`src/rtl/csi2_pkt_ctrl_if.sv`:
```
// AXI4-Stream bundle carrying 32-bit lane-merged CSI-2 words.
// Handshake: a beat moves on a rising edge where tvalid && tready are both high;
// the master holds tdata/tkeep/tstrb/tlast/tuser stable while tvalid && !tready,
// and tvalid may not be withdrawn before the beat is taken.
interface axi4_stream_if;
  logic        tvalid;
  logic        tready;
  logic [31:0] tdata;
  logic [3:0]  tkeep;
  logic [3:0]  tstrb;
  logic        tlast;
  logic        tuser;

  modport master (
    output tvalid, tdata, tkeep, tstrb, tlast, tuser,
    input  tready
  );

  modport slave (
    input  tvalid, tdata, tkeep, tstrb, tlast, tuser,
    output tready
  );
endinterface

```
`src/rtl/csi2_pkt_ctrl.sv`:
```
// CSI-2 packet controller: decodes header words, forwards the payload of
// matching long packets with the CRC stripped, raises frame/line pulses and
// keeps frame/line counters. All other traffic is discarded.
module csi2_pkt_ctrl #(
  parameter logic [1:0] VC        = 2'd0,
  parameter logic [5:0] DATA_TYPE = 6'h2B
) (
  input  logic                clk_i,
  input  logic                rst_n_i,
  axi4_stream_if.slave        pkt_i,
  axi4_stream_if.master       pkt_o,
  output logic                frame_start_o,
  output logic                frame_end_o,
  output logic                line_start_o,
  output logic                len_err_o,
  output logic [15:0]         frame_cnt_o,
  output logic [15:0]         line_cnt_o,
  output logic [1:0]          dbg_state_o
);

  typedef enum logic [1:0] {
    S_HDR  = 2'd0,
    S_PAY  = 2'd1,
    S_DROP = 2'd2
  } state_t;

  state_t      r_state;
  logic [15:0] r_rem;
  logic        r_o_valid;
  logic [31:0] r_o_data;
  logic [3:0]  r_o_keep;
  logic        r_o_last;
  logic        r_fs;
  logic        r_fe;
  logic        r_ls;
  logic        r_err;
  logic [15:0] r_frame_cnt;
  logic [15:0] r_line_cnt;

  logic [5:0]  w_dt;
  logic [1:0]  w_vc;
  logic [15:0] w_wc;
  logic        w_short;
  logic        w_match;
  logic        w_out_free;
  logic        w_in_ready;
  logic        w_acc;
  logic        w_last_pay;
  logic        w_trunc;
  logic [2:0]  w_n;
  logic [3:0]  w_keep_n;
  logic [3:0]  w_keep;
  logic [31:0] w_data;
  logic        w_unused_bits;

  // Header fields; ECC byte is corrected upstream and not looked at here.
  assign w_dt    = pkt_i.tdata[5:0];
  assign w_vc    = pkt_i.tdata[7:6];
  assign w_wc    = pkt_i.tdata[23:8];
  assign w_short = (w_dt[5:4] == 2'b00);
  assign w_match = (w_vc == VC) && (w_dt == DATA_TYPE);

  // Input is only throttled while payload is being pushed into the output register.
  assign w_out_free = !r_o_valid || pkt_o.tready;
  assign w_in_ready = (r_state == S_PAY) ? w_out_free : 1'b1;
  assign w_acc      = pkt_i.tvalid && w_in_ready;
  assign pkt_i.tready = w_in_ready;

  // Payload beat sizing: at most the remaining word-count bytes are kept.
  assign w_last_pay = (r_rem <= 16'd4);
  assign w_n        = w_last_pay ? r_rem[2:0] : 3'd4;
  assign w_trunc    = pkt_i.tlast && !w_last_pay;

  // Low-n byte enables for a payload beat.
  always_comb begin
    w_keep_n = 4'b1111;
    case (w_n)
      3'd1:    w_keep_n = 4'b0001;
      3'd2:    w_keep_n = 4'b0011;
      3'd3:    w_keep_n = 4'b0111;
      default: w_keep_n = 4'b1111;
    endcase
  end

  assign w_keep = w_trunc ? pkt_i.tkeep : w_keep_n;

  // Bytes outside the kept lanes are zeroed so nothing past WC leaks out.
  always_comb begin
    w_data = '0;
    for (int b = 0; b < 4; b++) begin
      if (w_keep[b]) w_data[8*b +: 8] = pkt_i.tdata[8*b +: 8];
    end
  end

  assign w_unused_bits = ^{pkt_i.tstrb, pkt_i.tuser};

  // Packet state machine with registered output beat, pulses and counters.
  always_ff @(posedge clk_i or negedge rst_n_i) begin
    if (!rst_n_i) begin
      r_state     <= S_HDR;
      r_rem       <= '0;
      r_o_valid   <= 1'b0;
      r_o_data    <= '0;
      r_o_keep    <= '0;
      r_o_last    <= 1'b0;
      r_fs        <= 1'b0;
      r_fe        <= 1'b0;
      r_ls        <= 1'b0;
      r_err       <= 1'b0;
      r_frame_cnt <= '0;
      r_line_cnt  <= '0;
    end else begin
      r_fs  <= 1'b0;
      r_fe  <= 1'b0;
      r_ls  <= 1'b0;
      r_err <= 1'b0;
      if (pkt_o.tready) r_o_valid <= 1'b0;
      case (r_state)
        S_HDR: begin
          if (pkt_i.tvalid) begin
            if (w_short) begin
              if (w_vc == VC) begin
                if (w_dt == 6'h00) begin
                  r_fs        <= 1'b1;
                  r_frame_cnt <= r_frame_cnt + 16'd1;
                  r_line_cnt  <= '0;
                end else if (w_dt == 6'h01) begin
                  r_fe <= 1'b1;
                end
              end
              if (!pkt_i.tlast) begin
                r_err   <= 1'b1;
                r_state <= S_DROP;
              end
            end else if (w_match && pkt_i.tlast) begin
              r_err <= 1'b1;
            end else if (w_match && (w_wc != 16'd0)) begin
              r_ls    <= 1'b1;
              if (r_line_cnt != 16'hFFFF) r_line_cnt <= r_line_cnt + 16'd1;
              r_rem   <= w_wc;
              r_state <= S_PAY;
            end else if (!pkt_i.tlast) begin
              r_state <= S_DROP;
            end
          end
        end
        S_PAY: begin
          if (w_acc) begin
            r_o_valid <= 1'b1;
            r_o_data  <= w_data;
            r_o_keep  <= w_keep;
            r_o_last  <= w_last_pay || w_trunc;
            r_rem     <= r_rem - {13'd0, w_n};
            if (w_trunc) begin
              r_err   <= 1'b1;
              r_state <= S_HDR;
            end else if (w_last_pay) begin
              r_state <= pkt_i.tlast ? S_HDR : S_DROP;
            end
          end
        end
        S_DROP: begin
          if (pkt_i.tvalid && pkt_i.tlast) r_state <= S_HDR;
        end
        default: r_state <= S_HDR;
      endcase
    end
  end

  assign pkt_o.tvalid  = r_o_valid;
  assign pkt_o.tdata   = r_o_data;
  assign pkt_o.tkeep   = r_o_keep;
  assign pkt_o.tstrb   = r_o_keep;
  assign pkt_o.tlast   = r_o_last;
  assign pkt_o.tuser   = 1'b0;
  assign frame_start_o = r_fs;
  assign frame_end_o   = r_fe;
  assign line_start_o  = r_ls;
  assign len_err_o     = r_err;
  assign frame_cnt_o   = r_frame_cnt;
  assign line_cnt_o    = r_line_cnt;
  assign dbg_state_o   = r_state;

endmodule

```
`src/flat_wrapper.sv`:
```
// flat-port wrapper written by rule: the top's interface ports become plain ports
module csi2_pkt_ctrl_flat 
#(
  parameter logic [1:0] VC        = 2'd0,
  parameter logic [5:0] DATA_TYPE = 6'h2B
)
  (clk_i, rst_n_i, frame_start_o, frame_end_o, line_start_o, len_err_o, frame_cnt_o, line_cnt_o, dbg_state_o, pkt_i_tvalid, pkt_i_tdata, pkt_i_tkeep, pkt_i_tstrb, pkt_i_tlast, pkt_i_tuser, pkt_i_tready, pkt_o_tvalid, pkt_o_tdata, pkt_o_tkeep, pkt_o_tstrb, pkt_o_tlast, pkt_o_tuser, pkt_o_tready);
  axi4_stream_if pkt_i_i ();
  axi4_stream_if pkt_o_i ();
  input  logic clk_i;
  input  logic rst_n_i;
  output logic frame_start_o;
  output logic frame_end_o;
  output logic line_start_o;
  output logic len_err_o;
  output logic [15:0] frame_cnt_o;
  output logic [15:0] line_cnt_o;
  output logic [1:0] dbg_state_o;
  input wire logic [$bits(pkt_i_i.tvalid)-1:0] pkt_i_tvalid;
  input wire logic [$bits(pkt_i_i.tdata)-1:0] pkt_i_tdata;
  input wire logic [$bits(pkt_i_i.tkeep)-1:0] pkt_i_tkeep;
  input wire logic [$bits(pkt_i_i.tstrb)-1:0] pkt_i_tstrb;
  input wire logic [$bits(pkt_i_i.tlast)-1:0] pkt_i_tlast;
  input wire logic [$bits(pkt_i_i.tuser)-1:0] pkt_i_tuser;
  output wire logic [$bits(pkt_i_i.tready)-1:0] pkt_i_tready;
  output wire logic [$bits(pkt_o_i.tvalid)-1:0] pkt_o_tvalid;
  output wire logic [$bits(pkt_o_i.tdata)-1:0] pkt_o_tdata;
  output wire logic [$bits(pkt_o_i.tkeep)-1:0] pkt_o_tkeep;
  output wire logic [$bits(pkt_o_i.tstrb)-1:0] pkt_o_tstrb;
  output wire logic [$bits(pkt_o_i.tlast)-1:0] pkt_o_tlast;
  output wire logic [$bits(pkt_o_i.tuser)-1:0] pkt_o_tuser;
  input wire logic [$bits(pkt_o_i.tready)-1:0] pkt_o_tready;
  assign pkt_i_i.tvalid = pkt_i_tvalid;
  assign pkt_i_i.tdata = pkt_i_tdata;
  assign pkt_i_i.tkeep = pkt_i_tkeep;
  assign pkt_i_i.tstrb = pkt_i_tstrb;
  assign pkt_i_i.tlast = pkt_i_tlast;
  assign pkt_i_i.tuser = pkt_i_tuser;
  assign pkt_i_tready = pkt_i_i.tready;
  assign pkt_o_tvalid = pkt_o_i.tvalid;
  assign pkt_o_tdata = pkt_o_i.tdata;
  assign pkt_o_tkeep = pkt_o_i.tkeep;
  assign pkt_o_tstrb = pkt_o_i.tstrb;
  assign pkt_o_tlast = pkt_o_i.tlast;
  assign pkt_o_tuser = pkt_o_i.tuser;
  assign pkt_o_i.tready = pkt_o_tready;
  csi2_pkt_ctrl #(.VC(VC), .DATA_TYPE(DATA_TYPE)) u_core (.clk_i(clk_i), .rst_n_i(rst_n_i), .pkt_i(pkt_i_i), .pkt_o(pkt_o_i), .frame_start_o(frame_start_o), .frame_end_o(frame_end_o), .line_start_o(line_start_o), .len_err_o(len_err_o), .frame_cnt_o(frame_cnt_o), .line_cnt_o(line_cnt_o), .dbg_state_o(dbg_state_o));
endmodule
```
`config.mk`:
```
export PLATFORM = ihp-sg13g2
export DESIGN_NAME = csi2_pkt_ctrl_flat
export DESIGN_NICKNAME = d
export VERILOG_FILES = /design/src/rtl/csi2_pkt_ctrl_if.sv /design/src/rtl/csi2_pkt_ctrl.sv /design/src/flat_wrapper.sv
export SDC_FILE = /design/constraint.sdc
export NUM_CORES = 1
export LEC_CHECK = 0
export ABC_AREA = 1
export BUFFER_PORTS_ARGS = -buffer_cell sg13g2_buf_4
export CAP_MARGIN = 0
export CORE_ASPECT_RATIO = 1.2
export CORE_UTILIZATION = 54
export DETAILED_ROUTE_END_ITERATION = 16
export GPL_TIMING_DRIVEN = 0
export PLACE_DENSITY = 0.82
export SLEW_MARGIN = 40
export SYNTH_ARGS = -nofsm -noshare
export SYNTH_HDL_FRONTEND = slang
export SYNTH_SLANG_ARGS = --single-unit
```
`constraint.sdc`:
```
create_clock -name clk_i -period 2.1 [get_ports clk_i]
set_input_delay 0.21 -clock clk_i [delete_from_list [all_inputs] [get_ports clk_i]]
set_output_delay 0.21 -clock clk_i [all_outputs]
set_load 0.005 [all_outputs]
```
== Yosys cells after proc, flatten, opt, wreduce, memory -nomap -nowiden ==
Cells that the tools add are included.

* Register bits after elaboration: 92
* Input bits: 46
* Output and inout bits: 82
* Word-level logic and storage cells: 115

* $add $sub $neg: 3
* $lt $le $gt $ge: 1
* Equal/unequal tests: 19
* Muxes and demuxes: 57
* Reductions and logical operators: 23

{| class="wikitable"
|+ Operator list
! operator !! number
|-
| $mux W16 || 11
|-
| $add A16 B1 Y16 const B || 2
|-
| $mux W8 || 4
|-
| $pmux W16 S2 || 1
|-
| $mux W1 || 26
|-
| $mux W2 || 10
|-
| $le A16 B3 Y1 const B || 1
|-
| $ne A16 B16 Y1 const B || 1
|-
| $reduce_bool A16 Y1 || 1
|-
| $sub A16 B3 Y16 || 1
|-
| $pmux W4 S3 || 1
|-
| $ne A2 B2 Y1 const B || 5
|-
| $reduce_and A5 Y1 || 2
|-
| $ne A2 B1 Y1 const B || 4
|-
| $reduce_and A7 Y1 || 1
|-
| $eq A3 B2 Y1 const B || 2
|-
| $eq A6 B1 Y1 const B || 1
|-
| $eq A6 B6 Y1 const B || 1
|-
| $logic_and A1 B1 Y1 || 6
|-
| $logic_not A2 Y1 || 3
|-
| $logic_not A6 Y1 || 1
|-
| $pmux W2 S3 || 1
|-
| $reduce_and A6 Y1 || 1
|-
| $reduce_bool A2 Y1 || 3
|-
| other kinds (11) || 13
|}

== Longest topological paths before layout ==
Gate-level depths: netlist (run 1).

* Depth in word-level cells: 8
* Mapped depth: 14
* Depth with buffers taken out: 13

== Worst setup path before layout (run 1) ==
No wires, ideal clock.

* Path kind: flip-flop to flip-flop
* Start point: register u_core.r_line_cnt[0] (netlist: u_core.line_cnt_o[0])
* End point: register u_core.r_line_cnt[6] (netlist: u_core.line_cnt_o[6])
* Setup time: 0.121 ns
* Arrival time: 1.551 ns
* Required time: 1.979 ns
* Slack: 0.429 ns
* Stages on the path, launching flop included: 14
* Path buffers: 1
* Clock period less this slack: 1.671 ns
* Path through: dfrbpq_1 nand2_2 nor3_2 nand4_1 nor3_2 nand4_1 nor3_2 nand3_1 nand2_1 nand2_2 nand2_2 buf_8 nand2_2 nand2_1

* Longest elaborated chain between the ends: 5
* Elaborated cells on any way between the ends: 8
* Those cells by class: add/sub (1); eq/ne (1); mux (4); reduce/logical (2)

{| class="wikitable"
|+ Ends and longest elaborated chain
! item !! line !! RTL
|-
| from (decl) || csi2_pkt_ctrl.sv:38 || <nowiki>logic [15:0] r_line_cnt;</nowiki>
|-
| from (signal assigned) || csi2_pkt_ctrl.sv:139 || <nowiki>if (r_line_cnt != 16'hFFFF) r_line_cnt <= r_line_cnt + 16'd1;</nowiki>
|-
| $add A16 B1 Y16 || csi2_pkt_ctrl.sv:139 ||
|-
| $mux W16 || csi2_pkt_ctrl.sv:139 ||
|-
| $mux W16 || csi2_pkt_ctrl.sv:137 || <nowiki>end else if (w_match && (w_wc != 16'd0)) begin</nowiki>
|-
| $mux W16 || csi2_pkt_ctrl.sv:135 || <nowiki>end else if (w_match && pkt_i.tlast) begin</nowiki>
|-
| $mux W16 || csi2_pkt_ctrl.sv:121 || <nowiki>if (w_short) begin</nowiki>
|}

Several ways; a longest one is shown, not always the timed one. The select of a mux whose other input is x is not followed.
A chain may end at the register's enable or synchronous reset.

== Worst setup path in the final report (run 1) ==
* Start point: register u_core.r_line_cnt[0] (netlist: u_core.line_cnt_o[0])
* End point: register u_core.r_line_cnt[12] (netlist: u_core.line_cnt_o[12])

Same word-level chain as after synthesis.

==> load_flow_metrics.sql, run 1 <==
INSERT INTO impl_metrics (metric_group, metric, value, unit) VALUES
('final_layout', 'fin_util', '0.7274', ''),
('run_status', 'status', 'finished with violations', ''),
('timing', 'fanout_violations', '1', ''),
('yosys', 'post_synth_instance_area', '8363', 'um2'),
('clock_tree', 'h-tree-depth', '4', ''),
('floorplan', 'die_width', '148.6', 'um'),
('placement', 'post-dp-hpwl', '15170', 'um'),
('power_and_ir_drop', 'power', '4382', 'uW'),
('detailed_routing', 'postRouteAntennaNets', '0', ''),
('placement', 'placement.io_buffers', '121', ''),
('grt', 'grt_antenna_before_repair', '0', ''),
('timing', 'worst_clock_skew', '10.03', 'ps'),
('clock_tree', 'clk_latency', '340', 'ps'),
('yosys', 'synth_cells', '564', ''),
('clock_tree', 'cts_sinks', '92', ''),
('yosys', 'yosysWarnings', '1', ''),
('final_layout', 'layout.cells.most_common', 'buf_4', ''),
('final_layout', 'most-common-layout-cells', 'buf_4, nand2_1, inv_1, dfrbpq_1, buf_1', ''),
('timing', 'slew_violations', '0', ''),
('worst_setup_path', 'critical-path-slowest-cell', 'dfrbpq_2', ''),
('grt', 'maximum_number_of_pins_on_one_net_before_global_route_repair', '17', ''),
('worst_setup_path', 'end_kind', 'flip-flop', ''),
('detailed_routing', 'wirelength', '18730', 'um'),
('clock_tree', 'number_of_buffers_added_by_the_clock_tree_synthesis_step', '17', ''),
('floorplan', 'n_tap_cell', '0', ''),
('final_layout', 'drive_gt1_frac', '0.2119', ''),
('yosys', 'post_synth.cell_area_avg', '14.83', 'um2'),
('floorplan', 'die_height', '171.3', 'um'),
('worst_setup_path', 'cp.arrival', '2120', 'ps'),
('floorplan', 'rows', '35', ''),
('detailed_routing', 'drt_iter0_markers', '324', ''),
('timing', 'layout_min_cycle_time', '1900', 'ps'),
('yosys', 'synth_nets', '610', ''),
('timing', 'holdWs', '41.50', 'ps'),
('worst_setup_path', 'crit_buf_inv', '2', ''),
('final_layout', 'number_of_nets_in_the_finished_design', '799', ''),
('yosys', 'yosys_register_bits', '92', ''),
('grt', 'number_of_global_route_vias_before_repair', '4404', ''),
('detailed_routing', 'routed-via-count', '4444', ''),
('final_layout', 'post_layout_instance_count_excluding_filler_cells', '755', ''),
('run_status', 'failing_checks', 'max-fanout violations', ''),
('grt', 'wire_length_of_the_first_global_routing_pass', '28970', 'um'),
('floorplan', 'pin_count', '128', ''),
('worst_setup_path', 'path_common_cell', 'nand2_2', ''),
('yosys', 'synth.yosys.seq_area_share', '0.5390', ''),
('timing', 'slew_hr', '0.8013', ''),
('timing', 'hold_viol_final', '0', ''),
('floorplan', 'die-area', '25460', 'um2'),
('clock_tree', 'number_of_buffers_between_clock_root_and_the_deepest_sink', '2', ''),
('worst_setup_path', 'worst-setup-path-type', 'flip-flop to flip-flop', ''),
('min_path', 'worst_hold_path_type', 'input pin to flip-flop', ''),
('detailed_routing', 'post_detailed_route_wirelength_per_cell', '24.80', 'um'),
('worst_setup_path', 'path_cells', 'nand2_2, nor3_2, nand4_1, nor3_2, nand4_1, nor3_2, nand3_1, nand2_1, nand2_2, nand2_2, buf_8, buf_2, nand2_2, nand2_1', ''),
('worst_setup_path', 'slowest_delay', '220', 'ps'),
('yosys', 'count_of_distinct_cell_types_in_the_synthesized_netlist', '26', ''),
('timing', 'finalCritPeriodShare', '0.9050', ''),
('job', 'max_cap_viol_count', '0', ''),
('worst_setup_path', 'timing.critical_path.from_type', 'flip-flop', ''),
('floorplan', 'starting_density_of_the_core', '0.5580', ''),
('power_and_ir_drop', 'power.density_cell_area', '402.0', 'nW/um2'),
('worst_setup_path', 'worst-path-max-fanout', '8', ''),
('grt', 'global_route.overflow_total', '0', ''),
('timing', 'fmax', '526.2', 'MHz'),
('worst_setup_path', 'worstPathRequired', '2320', 'ps'),
('placement', 'post_dp_cell_area', '10370', 'um2'),
('power_and_ir_drop', 'power_leakage', '0.3370', 'uW'),
('placement', 'globalplace.congestion', '0.4955', ''),
('floorplan', 'fp.coreArea', '14990', 'um2'),
('grt', 'gr-usage-all-layers', '0.1010', ''),
('final_layout', 'antenna_cells', '0', ''),
('final_layout', 'stdcell_area', '10900', 'um2'),
('clock_tree', 'clock-root-buffer', 'buf_4', ''),
('clock_tree', 'cts_tree', 'done', ''),
('placement', 'place_inst', '720', ''),
('detailed_routing', 'vias_per_cell', '5.886', ''),
('clock_tree', 'clk_transition_reported_paths', '40', 'ps'),
('power_and_ir_drop', 'max-vdd-ir-drop', '6.616', 'mV'),
('timing', 'worst_slew_pin_slew', '498.3', 'ps'),
('detailed_routing', 'drc', '0', ''),
('timing', 'setup_viol', '0', ''),
('final_layout', 'areaGrowthSynthToFinish', '30.35', '%'),
('detailed_routing', 'first_pass_iters', '4', ''),
('worst_setup_path', 'critical_path.top_delay_family', 'simple AND/OR/NAND/NOR gates', '');
sequential cells by signal, indices dropped and copies added (netlist names):
name and cells:
u_core.frame_start_o 1, u_core.frame_cnt_o 16, u_core.line_start_o 1, u_core.pkt_o.tkeep 4
u_core.line_cnt_o 16, u_core.r_rem 16, u_core.dbg_state_o 2, u_core.frame_end_o 1
u_core.pkt_o.tlast 1, u_core.pkt_o.tvalid 1, u_core.len_err_o 1, u_core.pkt_o.tdata 32
tightest hold or removal path: stages:
cell and delay [ps]:
buf_4 60, nand2_1 40, o21ai_1 40
cells in the mapped netlist (all sizes together):
cell	count	area (um2)
dfrbpq	92	4507
and2	2	18.14
nand2b	3	27.22
a21oi	12	108.9
nor3	27	266.7
nor2	52	377.4
nand3b	1	12.70
inv	87	473.6
buf	23	185.1
xnor2	15	217.7
tielo	1	7.258
and3	2	25.40
nand4	7	76.20
o21ai	65	589.7
nor2b	4	36.29
a22oi	4	43.39
a21o	2	25.40
nand3	32	290.3
mux2	1	18.14
nand2	121	925.3
xor2	3	43.55
nor4	8	87.09
area by class of cell:
cell class	count	area, um2
Clock inverter	4	21.77
Tie cell	1	7.258
Inverter	87	473.6
Clock buffer	17	391.9
Multi-Input combinational cell	361	3197
Buffer	23	185.1
Fill cell	674	4086
Timing Repair Buffer	170	2116
Sequential cell	92	4509
power breakdown:
part           internal, uW  total, uW  switching, uW
Clock                   581       1010            431
Sequential             2630       2750            114
Combinational           285        621            336
stage by stage:
step / setup slack (ps) / setup TNS [ps]
6_report: 199.5 / 0
5_1_grt: -22.69 / -26.54
4_1_cts: 26.96 / 0
3_5_place_dp: -214.6 / -1697
3_3_place_gp: 130.9 / 0
2_1_floorplan: 428.5 / 0
metal layers:
metal | GRT usage | wire, um | up-vias
Metal5 | 0 | 22 | -
Metal1 | - | - | 2262
Metal2 | 0.2631 | 9907 | 2007
Metal4 | 0.003800 | 1016 | 3
Metal3 | 0.1504 | 7779 | 172
repair_timing:
| item | CTS | global route |
|---|---|---|
| hold endpoints to repair | 0 | 0 |
| pin swaps | 3 | 5 |
| hold buffers | 0 | 0 |
| endpoints found under the setup margin | 9 | 17 |
| cloned | 0 | 0 |
| resized for setup | 2 | 2 |
| setup buffers | 3 | 11 |
kinds of logic after synthesis:
kind of cell    count (synthesis)  share of synthesized area
simple gates                  259                     0.2562
buf+inv                       110                    0.07876
flops                          92                     0.5390
compound gates                 83                    0.09176
xor+xnor                       18                    0.03124
mux                             1                   0.002170
other cells                     1                  0.0008679
worst paths after layout:
| path | from | end | slack (ps) | cells past startpoint |
|---|---|---|---|---|
| max | u_core.line_cnt_o[0]$_DFFE_PN0P_ | u_core.line_cnt_o[12]$_DFFE_PN0P_ | 200 | 14 |
| min | pkt_i_tdata[16] | u_core.pkt_o.tdata[16]$_DFFE_PN0P_ | 40 | 3 |
| max reg2reg | u_core.line_cnt_o[0]$_DFFE_PN0P_ | u_core.line_cnt_o[12]$_DFFE_PN0P_ | 200 | 14 |
| min reg2reg | u_core.frame_cnt_o[15]$_DFFE_PN0P_ | u_core.frame_cnt_o[15]$_DFFE_PN0P_ | 290 | 1 |
| max in group asynchronous | rst_n_i | u_core.pkt_o.tdata[14]$_DFFE_PN0P_ | 1180 | 5 |
| min in group asynchronous | rst_n_i | u_core.line_cnt_o[4]$_DFFE_PN0P_ | 330 | 3 |
Note: power is estimated with default switching activity, not from simulation.
==> run 2, diff against run 1 <==
--- a/config.mk
+++ b/config.mk
@@ -5,7 +5,6 @@
 export SDC_FILE = /design/constraint.sdc
 export NUM_CORES = 1
 export LEC_CHECK = 0
-export ABC_AREA = 1
 export BUFFER_PORTS_ARGS = -buffer_cell sg13g2_buf_4
 export CAP_MARGIN = 0
 export CORE_ASPECT_RATIO = 1.2
==> run 2 against run 1 <==
  * Core utilization fell by 0.87 points
  * Highest routed layer is now Metal4
  * Via count fell by 5.4%
  * Critical endpoint is now u_core.r_rem[13]$_DFFE_PN0P_
  * Critical path type unchanged
  * Sequential power decreased by 9.5%
  * Count of clock-buffer cells in the layout stayed put
  * Register-to-register slack lost 20 ps
  * Clock power about the same
  * First-iteration DRC count is 18% lower
  * Largest cell class unchanged
  * Sequential cell count did not move
  * Total power down 15%
  * The flow still finishes with violations (max-fanout violations)
  * Synthesized cell count is 8.5% lower
==> load_flow_metrics.sql, run 2 <==
INSERT INTO impl_metrics (metric_group, metric, value, unit) VALUES
('timing', 'grt_setup_unrepaired', 'false', ''),
('timing', 'layout_min_cycle_time', '1916', 'ps'),
('run_status', 'failing_checks', 'max-fanout violations', ''),
('grt', 'wire_length_of_the_first_global_routing_pass', '28580', 'um'),
('timing', 'slew_hr', '0.8479', ''),
('final_layout', 'most-common-layout-cells', 'buf_4, dfrbpq_1, o21ai_1', ''),
('yosys', 'synth_cells', '516', ''),
('placement', 'placement.io_buffers', '119', ''),
('detailed_routing', 'wirelength', '18280', 'um'),
('worst_setup_path', 'worstPathRequired', '2300', 'ps'),
('yosys', 'post_synth.cell_area_avg', '16.07', 'um2'),
('worst_setup_path', 'slowest_delay', '190', 'ps'),
('worst_setup_path', 'critPathLaunch', 'u_core.dbg_state_o[0]$_DFFE_PN0P_', ''),
('power_and_ir_drop', 'power.density_cell_area', '347.8', 'nW/um2'),
('timing', 'fmax', '522.0', 'MHz'),
('worst_setup_path', 'timing.critical_path.from_type', 'flip-flop', ''),
('detailed_routing', 'drc', '0', ''),
('timing', 'finalCritPeriodShare', '0.9122', ''),
('clock_tree', 'clock-root-buffer', 'buf_4', ''),
('timing', 'holdWs', '41.72', 'ps'),
('timing', 'fanout_violations', '1', ''),
('grt', 'global_route.overflow_total', '0', ''),
('yosys', 'ys.flop_type', 'dfrbpq_1', ''),
('timing', 'fin_setup_tns', '0', 'ps'),
('min_path', 'worst_hold_path_type', 'input pin to flip-flop', ''),
('floorplan', 'starting_density_of_the_core', '0.5555', ''),
('clock_tree', 'h-tree-depth', '4', ''),
('yosys', 'yosysWarnings', '1', ''),
('placement', 'post-dp-hpwl', '14790', 'um'),
('detailed_routing', 'first_pass_iters', '4', ''),
('placement', 'globalplace.congestion', '0.5336', ''),
('worst_setup_path', 'critical_path.reg2reg.endpoint', 'u_core.r_rem[13]$_DFFE_PN0P_', ''),
('detailed_routing', 'drt_iter0_markers', '265', ''),
('job', 'max_cap_viol_count', '0', ''),
('grt', 'maximum_number_of_pins_on_one_net_before_global_route_repair', '17', ''),
('worst_setup_path', 'crit_buf_inv', '7', ''),
('worst_setup_path', 'endpoint_of_the_most_critical_setup_path', 'u_core.r_rem[13]$_DFFE_PN0P_', ''),
('worst_setup_path', 'worst-r2r-setup-slack', '180', 'ps'),
('final_layout', 'areaGrowthSynthToFinish', '29.37', '%'),
('power_and_ir_drop', 'max-vdd-ir-drop', '5.081', 'mV'),
('run_status', 'status', 'finished with violations', ''),
('floorplan', 'n_tap_cell', '0', ''),
('yosys', 'top_cell_type_s_share_of_synthesized_area', '0.5437', ''),
('floorplan', 'die_height', '170.7', 'um'),
('worst_setup_path', 'path_cells', 'buf_2, nor2b_1, buf_2, buf_1, nand3_1, buf_2, buf_1, and2_1, a21oi_2, buf_2, buf_1, o21ai_1, a22oi_1', ''),
('worst_setup_path', 'worst-setup-path-type', 'flip-flop to flip-flop', ''),
('power_and_ir_drop', 'power_leakage', '0.3370', 'uW'),
('yosys', 'post_synth_instance_area', '8290', 'um2'),
('final_layout', 'largest_register_ff_count', '32', ''),
('clock_tree', 'ctsResizeCount', '0', ''),
('detailed_routing', 'routed-via-count', '4202', ''),
('timing', 'slew_violations', '0', ''),
('grt', 'number_of_global_route_vias_before_repair', '4243', ''),
('grt', 'grt_antenna_before_repair', '0', ''),
('floorplan', 'fp.coreArea', '14920', 'um2'),
('timing', 'worst_slew_pin_slew', '381.4', 'ps'),
('detailed_routing', 'post_detailed_route_wirelength_per_cell', '26.35', 'um'),
('clock_tree', 'clk_transition_reported_paths', '40', 'ps'),
('yosys', 'synth.area.top_cells', 'dfrbpq_1, o21ai_1, nand2_1', ''),
('yosys', 'synth_nets', '562', ''),
('worst_setup_path', 'timing.critical_path.depth', '13', ''),
('worst_setup_path', 'worst-path-max-fanout', '8', ''),
('final_layout', 'number_of_nets_in_the_finished_design', '738', ''),
('worst_setup_path', 'end_kind', 'flip-flop', ''),
('worst_setup_path', 'path_common_cell', 'buf_2', ''),
('worst_setup_path', 'cp.arrival', '2120', 'ps'),
('yosys', 'library_cell_with_the_highest_instance_count_after_synthesis', 'dfrbpq_1', ''),
('worst_setup_path', 'worst_r2r_path_depth', '13', ''),
('clock_tree', 'number_of_buffers_added_by_the_clock_tree_synthesis_step', '17', ''),
('yosys', 'synth.yosys.seq_area_share', '0.5437', ''),
('timing', 'hold_viol_final', '0', ''),
('worst_setup_path', 'critical_path.top_delay_family', 'buffers and inverters', ''),
('floorplan', 'die_width', '148.1', 'um'),
('yosys', 'count_of_distinct_cell_types_in_the_synthesized_netlist', '32', ''),
('clock_tree', 'clk_latency', '330', 'ps'),
('detailed_routing', 'vias_per_cell', '6.055', ''),
('final_layout', 'antenna_cells', '0', ''),
('clock_tree', 'cts_tree', 'done', ''),
('floorplan', 'rows', '35', ''),
('detailed_routing', 'postRouteAntennaNets', '0', ''),
('clock_tree', 'number_of_buffers_between_clock_root_and_the_deepest_sink', '2', ''),
('yosys', 'synth_area_leader_cell', 'dfrbpq_1', ''),
('timing', 'setup_viol', '0', ''),
('floorplan', 'die-area', '25290', 'um2'),
('yosys', 'synth_top_cells_by_count', 'dfrbpq_1, o21ai_1, nand2_1, inv_1, nand3_1', ''),
('timing', 'worst_clock_skew', '5.992', 'ps'),
('worst_setup_path', 'timing.rr.start', 'u_core.dbg_state_o[0]$_DFFE_PN0P_', ''),
('floorplan', 'pin_count', '128', ''),
('worst_setup_path', 'critical-path-slowest-cell', 'dfrbpq_1', ''),
('clock_tree', 'cts_sinks', '92', ''),
('final_layout', 'layout.cells.most_common', 'buf_4', ''),
('yosys', 'yosys_register_bits', '92', ''),
('grt', 'gr-usage-all-layers', '0.09960', ''),
('final_layout', 'drive_gt1_frac', '0.2233', '');
run 2: cell types whose count changed after synthesis, moves of 7 or more:
cell,change
nor2_1,-29
buf_2,+12
inv_1,-34
nand2_2,-12
and2_1,+8
a22oi_1,+7
nor3_1,-12
nand4_1,+13
nand2_1,-46
or2_1,+9
o21ai_1,+13
run 2: cell families (layout without fill, tap and decap cells):
kind of cell	count (synthesis)	in the layout	synth area share
AOI/OAI and AO/OA	112	112	0.1289
xor gates and xnor gates	17	17	0.02977
buffers and inverters	87	265	0.06741
DFF	92	92	0.5437
other	1	1	0.0008755
and+or+nand+nor	207	207	0.2294
run 2: timing repair:
action                    CTS  global route
hold endpoints to repair    0             1
hold buffers                0             2
setup buffers               0             0
run 2: worst min path at each step:
stage / from / to / slack [ps] / cells past startpoint
floorplan: u_core.frame_cnt_o[15]$_DFFE_PN0P_ / u_core.frame_cnt_o[15]$_DFFE_PN0P_ / 270 / 1
global placement: u_core.frame_cnt_o[15]$_DFFE_PN0P_ / u_core.frame_cnt_o[15]$_DFFE_PN0P_ / 270 / 1
detailed placement: u_core.pkt_o.tdata[17]$_DFFE_PN0P_ / u_core.pkt_o.tdata[17]$_DFFE_PN0P_ / 280 / 2
CTS: pkt_i_tdata[3] / u_core.frame_end_o$_DFF_PN0_ / 10 / 2
global route: pkt_i_tdata[25] / u_core.pkt_o.tdata[25]$_DFFE_PN0P_ / 20 / 3
finish: pkt_i_tdata[0] / u_core.frame_end_o$_DFF_PN0_ / 40 / 3
run 2: per-layer routing:
metal | vias up | wire length (um) | track usage
Metal3 | 118 | 7834 | 0.1486
Metal1 | 2182 | - | -
Metal5 | - | 0 | 0
Metal2 | 1902 | 9874 | 0.2595
Metal4 | 0 | 575 | 0.003645
run 2: layout make-up:
cell class / instances / area, um2
Sequential cell: 92 / 4507
Inverter: 53 / 288.5
Timing Repair Buffer: 157 / 2021
Buffer: 34 / 270.3
Fill cell: 701 / 4199
Clock buffer: 17 / 391.9
Multi-Input combinational cell: 336 / 3217
Tie cell: 1 / 7.258
Clock inverter: 4 / 21.77
run 2: power breakdown:
group | switching, uW | internal (uW)
Clock | 431 | 580
Sequential | 44.3 | 2450
Combinational | 126 | 101
Total | 602 | 3130
run 2: tightest hold or removal path: stages:
cell and delay [ps]:
buf_4 60, nand2_1 30, nor4_1 30
run 2: metrics by stage:
stage / util / worst slack (ps) / instance area (um2) / total power (uW) / instances
after global routing: 0.7187 / 15.07 / 10720 / 3844 / 694
after CTS: 0.7165 / 175.2 / 10690 / 3742 / 692
after floorplan: - / 795.5 / 8290 / 2607 / 516
final: 0.7187 / 184.4 / 10720 / 3730 / 694
after detailed placement: 0.6888 / 190.3 / 10280 / 2736 / 671
after global placement: 0.6712 / 452.0 / 10020 / 2717 / 635
==> run 3, diff against run 2 <==
--- a/config.mk
+++ b/config.mk
@@ -12,6 +12,7 @@
 export DETAILED_ROUTE_END_ITERATION = 16
 export GPL_TIMING_DRIVEN = 0
 export PLACE_DENSITY = 0.82
+export RECOVER_POWER = 50
 export SLEW_MARGIN = 40
 export SYNTH_ARGS = -nofsm -noshare
 export SYNTH_HDL_FRONTEND = slang
==> run 3 against run 2 <==
  * The flow still finishes with violations (max-fanout violations)
  * Hold slack worse by 3.5 ps
  * Critical path depth stayed put
  * Design area is 0.14% lower
  * Sequential power hardly changed
  * First-iteration DRC count is 11% higher
  * Global-route usage stayed put
  * Worst setup slack better by 21 ps
  * Sequential cell count stayed put
  * Sequential share of layout area is 0.057 points higher
  * Non-clock buffer count stayed put
  * Fmax is 1.1% higher
  * Count of clock-buffer cells in the layout stayed put
==> load_flow_metrics.sql, run 3 (same netlist as run 2, synthesis figures left out) <==
INSERT INTO impl_metrics (metric_group, metric, value, unit) VALUES
('run_status', 'status', 'finished with violations', ''),
('run_status', 'failing_checks', 'max-fanout violations', ''),
('grt', 'gr-usage-all-layers', '0.09960', ''),
('final_layout', 'areaGrowthSynthToFinish', '29.20', '%'),
('final_layout', 'number_of_nets_in_the_finished_design', '738', ''),
('timing', 'fanout_violations', '1', ''),
('clock_tree', 'cts_hold_buffers', '0', ''),
('final_layout', 'antenna_cells', '0', ''),
('timing', 'hold_viol_final', '0', ''),
('worst_setup_path', 'worst-setup-path-type', 'flip-flop to flip-flop', ''),
('clock_tree', 'clk_transition_reported_paths', '40', 'ps'),
('clock_tree', 'clock-root-buffer', 'buf_4', ''),
('final_layout', 'stdcell_area', '10710', 'um2'),
('floorplan', 'starting_density_of_the_core', '0.5555', ''),
('final_layout', 'most-common-layout-cells', 'dfrbpq_1, o21ai_1, buf_4', ''),
('worst_setup_path', 'end_kind', 'flip-flop', ''),
('detailed_routing', 'drc', '0', ''),
('detailed_routing', 'drt_iter0_markers', '295', ''),
('timing', 'slew_hr', '0.8434', ''),
('timing', 'layout_min_cycle_time', '1894', 'ps'),
('power_and_ir_drop', 'switching_share', '0.1616', ''),
('detailed_routing', 'detailroute.wirelength.metal4', '713', 'um'),
('grt', 'global_route.overflow_total', '0', ''),
('floorplan', 'die_height', '170.7', 'um'),
('detailed_routing', 'first_pass_iters', '4', ''),
('final_layout', 'area.sequential', '4507', 'um2'),
('power_and_ir_drop', 'max-vdd-ir-drop', '4.877', 'mV'),
('floorplan', 'n_tap_cell', '0', ''),
('detailed_routing', 'post_detailed_route_wirelength_per_cell', '26.44', 'um'),
('worst_setup_path', 'timing.critical_path.from_type', 'flip-flop', ''),
('placement', 'placement.io_buffers', '119', ''),
('floorplan', 'fp.coreArea', '14920', 'um2'),
('worst_setup_path', 'path_common_cell', 'buf_2', ''),
('clock_tree', 'number_of_buffers_added_by_the_clock_tree_synthesis_step', '17', ''),
('grt', 'number_of_global_route_vias_before_repair', '4243', ''),
('detailed_routing', 'routed-via-count', '4238', ''),
('timing', 'grt_setup_unrepaired', 'false', ''),
('clock_tree', 'h-tree-depth', '4', ''),
('min_path', 'worst_hold_path_type', 'input pin to flip-flop', ''),
('final_layout', 'layout.cells.most_common', 'dfrbpq_1', ''),
('timing', 'slew_violations', '0', ''),
('final_layout', 'largest_register_ff_count', '32', ''),
('detailed_routing', 'wl_metal2', '9780', 'um'),
('detailed_routing', 'postRouteAntennaNets', '0', ''),
('detailed_routing', 'vias_per_cell', '6.107', ''),
('job', 'max_cap_viol_count', '0', ''),
('worst_setup_path', 'path_cells', 'buf_2, nor2b_1, buf_2, buf_1, nand3_1, buf_2, buf_1, and2_1, a21o_1, buf_2, buf_1, o21ai_1, o21ai_1', ''),
('timing', 'worst_clock_skew', '8.925', 'ps'),
('clock_tree', 'cts_sinks', '92', ''),
('power_and_ir_drop', 'combPwrFrac', '0.060', ''),
('power_and_ir_drop', 'clkPwrFrac', '0.272', ''),
('clock_tree', 'cts_tree', 'done', ''),
('placement', 'post_dp_cell_area', '10280', 'um2'),
('power_and_ir_drop', 'power_share_of_the_sequential_group', '0.668', ''),
('floorplan', 'die_width', '148.1', 'um'),
('clock_tree', 'ctsResizeCount', '0', ''),
('floorplan', 'rows', '35', ''),
('clock_tree', 'clk_latency', '340', 'ps'),
('worst_setup_path', 'worstPathRequired', '2310', 'ps'),
('timing', 'fin_setup_tns', '0', 'ps'),
('final_layout', 'fillerInstances', '703', ''),
('power_and_ir_drop', 'power_report.internal_total', '3127', 'uW'),
('timing', 'worst_slew_pin_slew', '392.7', 'ps'),
('grt', 'wire_length_of_the_first_global_routing_pass', '28580', 'um'),
('clock_tree', 'buffers_inserted_during_post_cts_setup_optimization', '0', ''),
('timing', 'fmax', '527.9', 'MHz'),
('worst_setup_path', 'crit_buf_inv', '7', ''),
('detailed_routing', 'wl_metal3', '7846', 'um'),
('grt', 'grt_antenna_before_repair', '0', ''),
('final_layout', 'multi_input_comb_area', '3217', 'um2'),
('power_and_ir_drop', 'power.density_cell_area', '348.2', 'nW/um2'),
('final_layout', 'drive_gt1_frac', '0.1412', ''),
('floorplan', 'die-area', '25290', 'um2'),
('worst_setup_path', 'cp.arrival', '2100', 'ps'),
('timing', 'finalCritPeriodShare', '0.9020', ''),
('clock_tree', 'number_of_buffers_between_clock_root_and_the_deepest_sink', '2', ''),
('worst_setup_path', 'critical-path-slowest-cell', 'dfrbpq_1', ''),
('worst_setup_path', 'worst-path-max-fanout', '8', ''),
('detailed_routing', 'wirelength', '18350', 'um'),
('grt', 'maximum_number_of_pins_on_one_net_before_global_route_repair', '17', ''),
('floorplan', 'pin_count', '128', ''),
('placement', 'post-dp-hpwl', '14790', 'um'),
('power_and_ir_drop', 'power_leakage', '0.3273', 'uW'),
('placement', 'globalplace.congestion', '0.5336', ''),
('worst_setup_path', 'slowest_delay', '180', 'ps'),
('timing', 'setup_viol', '0', ''),
('worst_setup_path', 'critical_path.top_delay_family', 'buffers and inverters', ''),
('power_and_ir_drop', 'power', '3730', 'uW'),
('power_and_ir_drop', 'net_switching_power', '602.9', 'uW');
==> run 3: cell count changes in the layout (fill, tap and decap cells not counted), sizes merged <==
cell	delta
buf	-55
dlygate4sd2	+55
==> run 3: per-stage QoR <==
step	setup slack, ps	instances	util	hold slack [ps]
floorplan	795.5	516	-	267.7
global placement	452.0	635	0.6712	273.6
detailed placement	190.3	671	0.6888	278.5
CTS	175.2	692	0.7165	11.93
global route	26.12	694	0.7177	21.45
finish	205.8	694	0.7177	38.19
==> run 3: routing by layer <==
| layer | share of wire | global-route usage |
|---|---|---|
| Metal5 | 0.00044 | 0 |
| Metal4 | 0.039 | 0.003645 |
| Metal3 | 0.43 | 0.1486 |
| Metal2 | 0.53 | 0.2595 |
==> run 3: area by class of cell <==
type | instances | share of cell area
Sequential cell | 92 | 0.4208
Multi-Input combinational cell | 336 | 0.3004
Timing Repair Buffer | 157 | 0.1874
Clock buffer | 17 | 0.03659
Inverter | 53 | 0.02694
Buffer | 34 | 0.02524
Clock inverter | 4 | 0.002033
Tie cell | 1 | 0.0006776
==> run 3: worst register-to-register path: cells and delay by family (launching register included) <==
kind	cells	stage delay, ps
AO/OA/AOI/OAI	3	350
flip-flops	1	180
buffers and inverters	7	880
AND/OR/NAND/NOR	3	360
==> run 3: worst paths after layout <==
kind | start | end | slack [ps] | cells after the start
setup / recovery | u_core.dbg_state_o[0]$_DFFE_PN0P_ | u_core.r_rem[3]$_DFFE_PN0P_ | 210 | 13
hold / removal | pkt_i_tdata[0] | u_core.frame_end_o$_DFF_PN0_ | 40 | 3
setup reg to reg | u_core.dbg_state_o[0]$_DFFE_PN0P_ | u_core.r_rem[3]$_DFFE_PN0P_ | 210 | 13
hold reg to reg | u_core.pkt_o.tdata[12]$_DFFE_PN0P_ | u_core.pkt_o.tdata[12]$_DFFE_PN0P_ | 280 | 2
max in group asynchronous | rst_n_i | u_core.pkt_o.tdata[31]$_DFFE_PN0P_ | 1080 | 5
min in group asynchronous | rst_n_i | u_core.line_cnt_o[6]$_DFFE_PN0P_ | 320 | 2
==> run 3: power groups by stage <==
stage | sequential (uW) | clock, uW | combinational (uW)
6_report | 2490 | 1010 | 226
5_1_grt | 2490 | 1100 | 248
4_1_cts | 2490 | 1030 | 223
3_5_place_dp | 2520 | 0 | 221
3_3_place_gp | 2510 | 0 | 203
2_1_floorplan | 2500 | 0 | 102
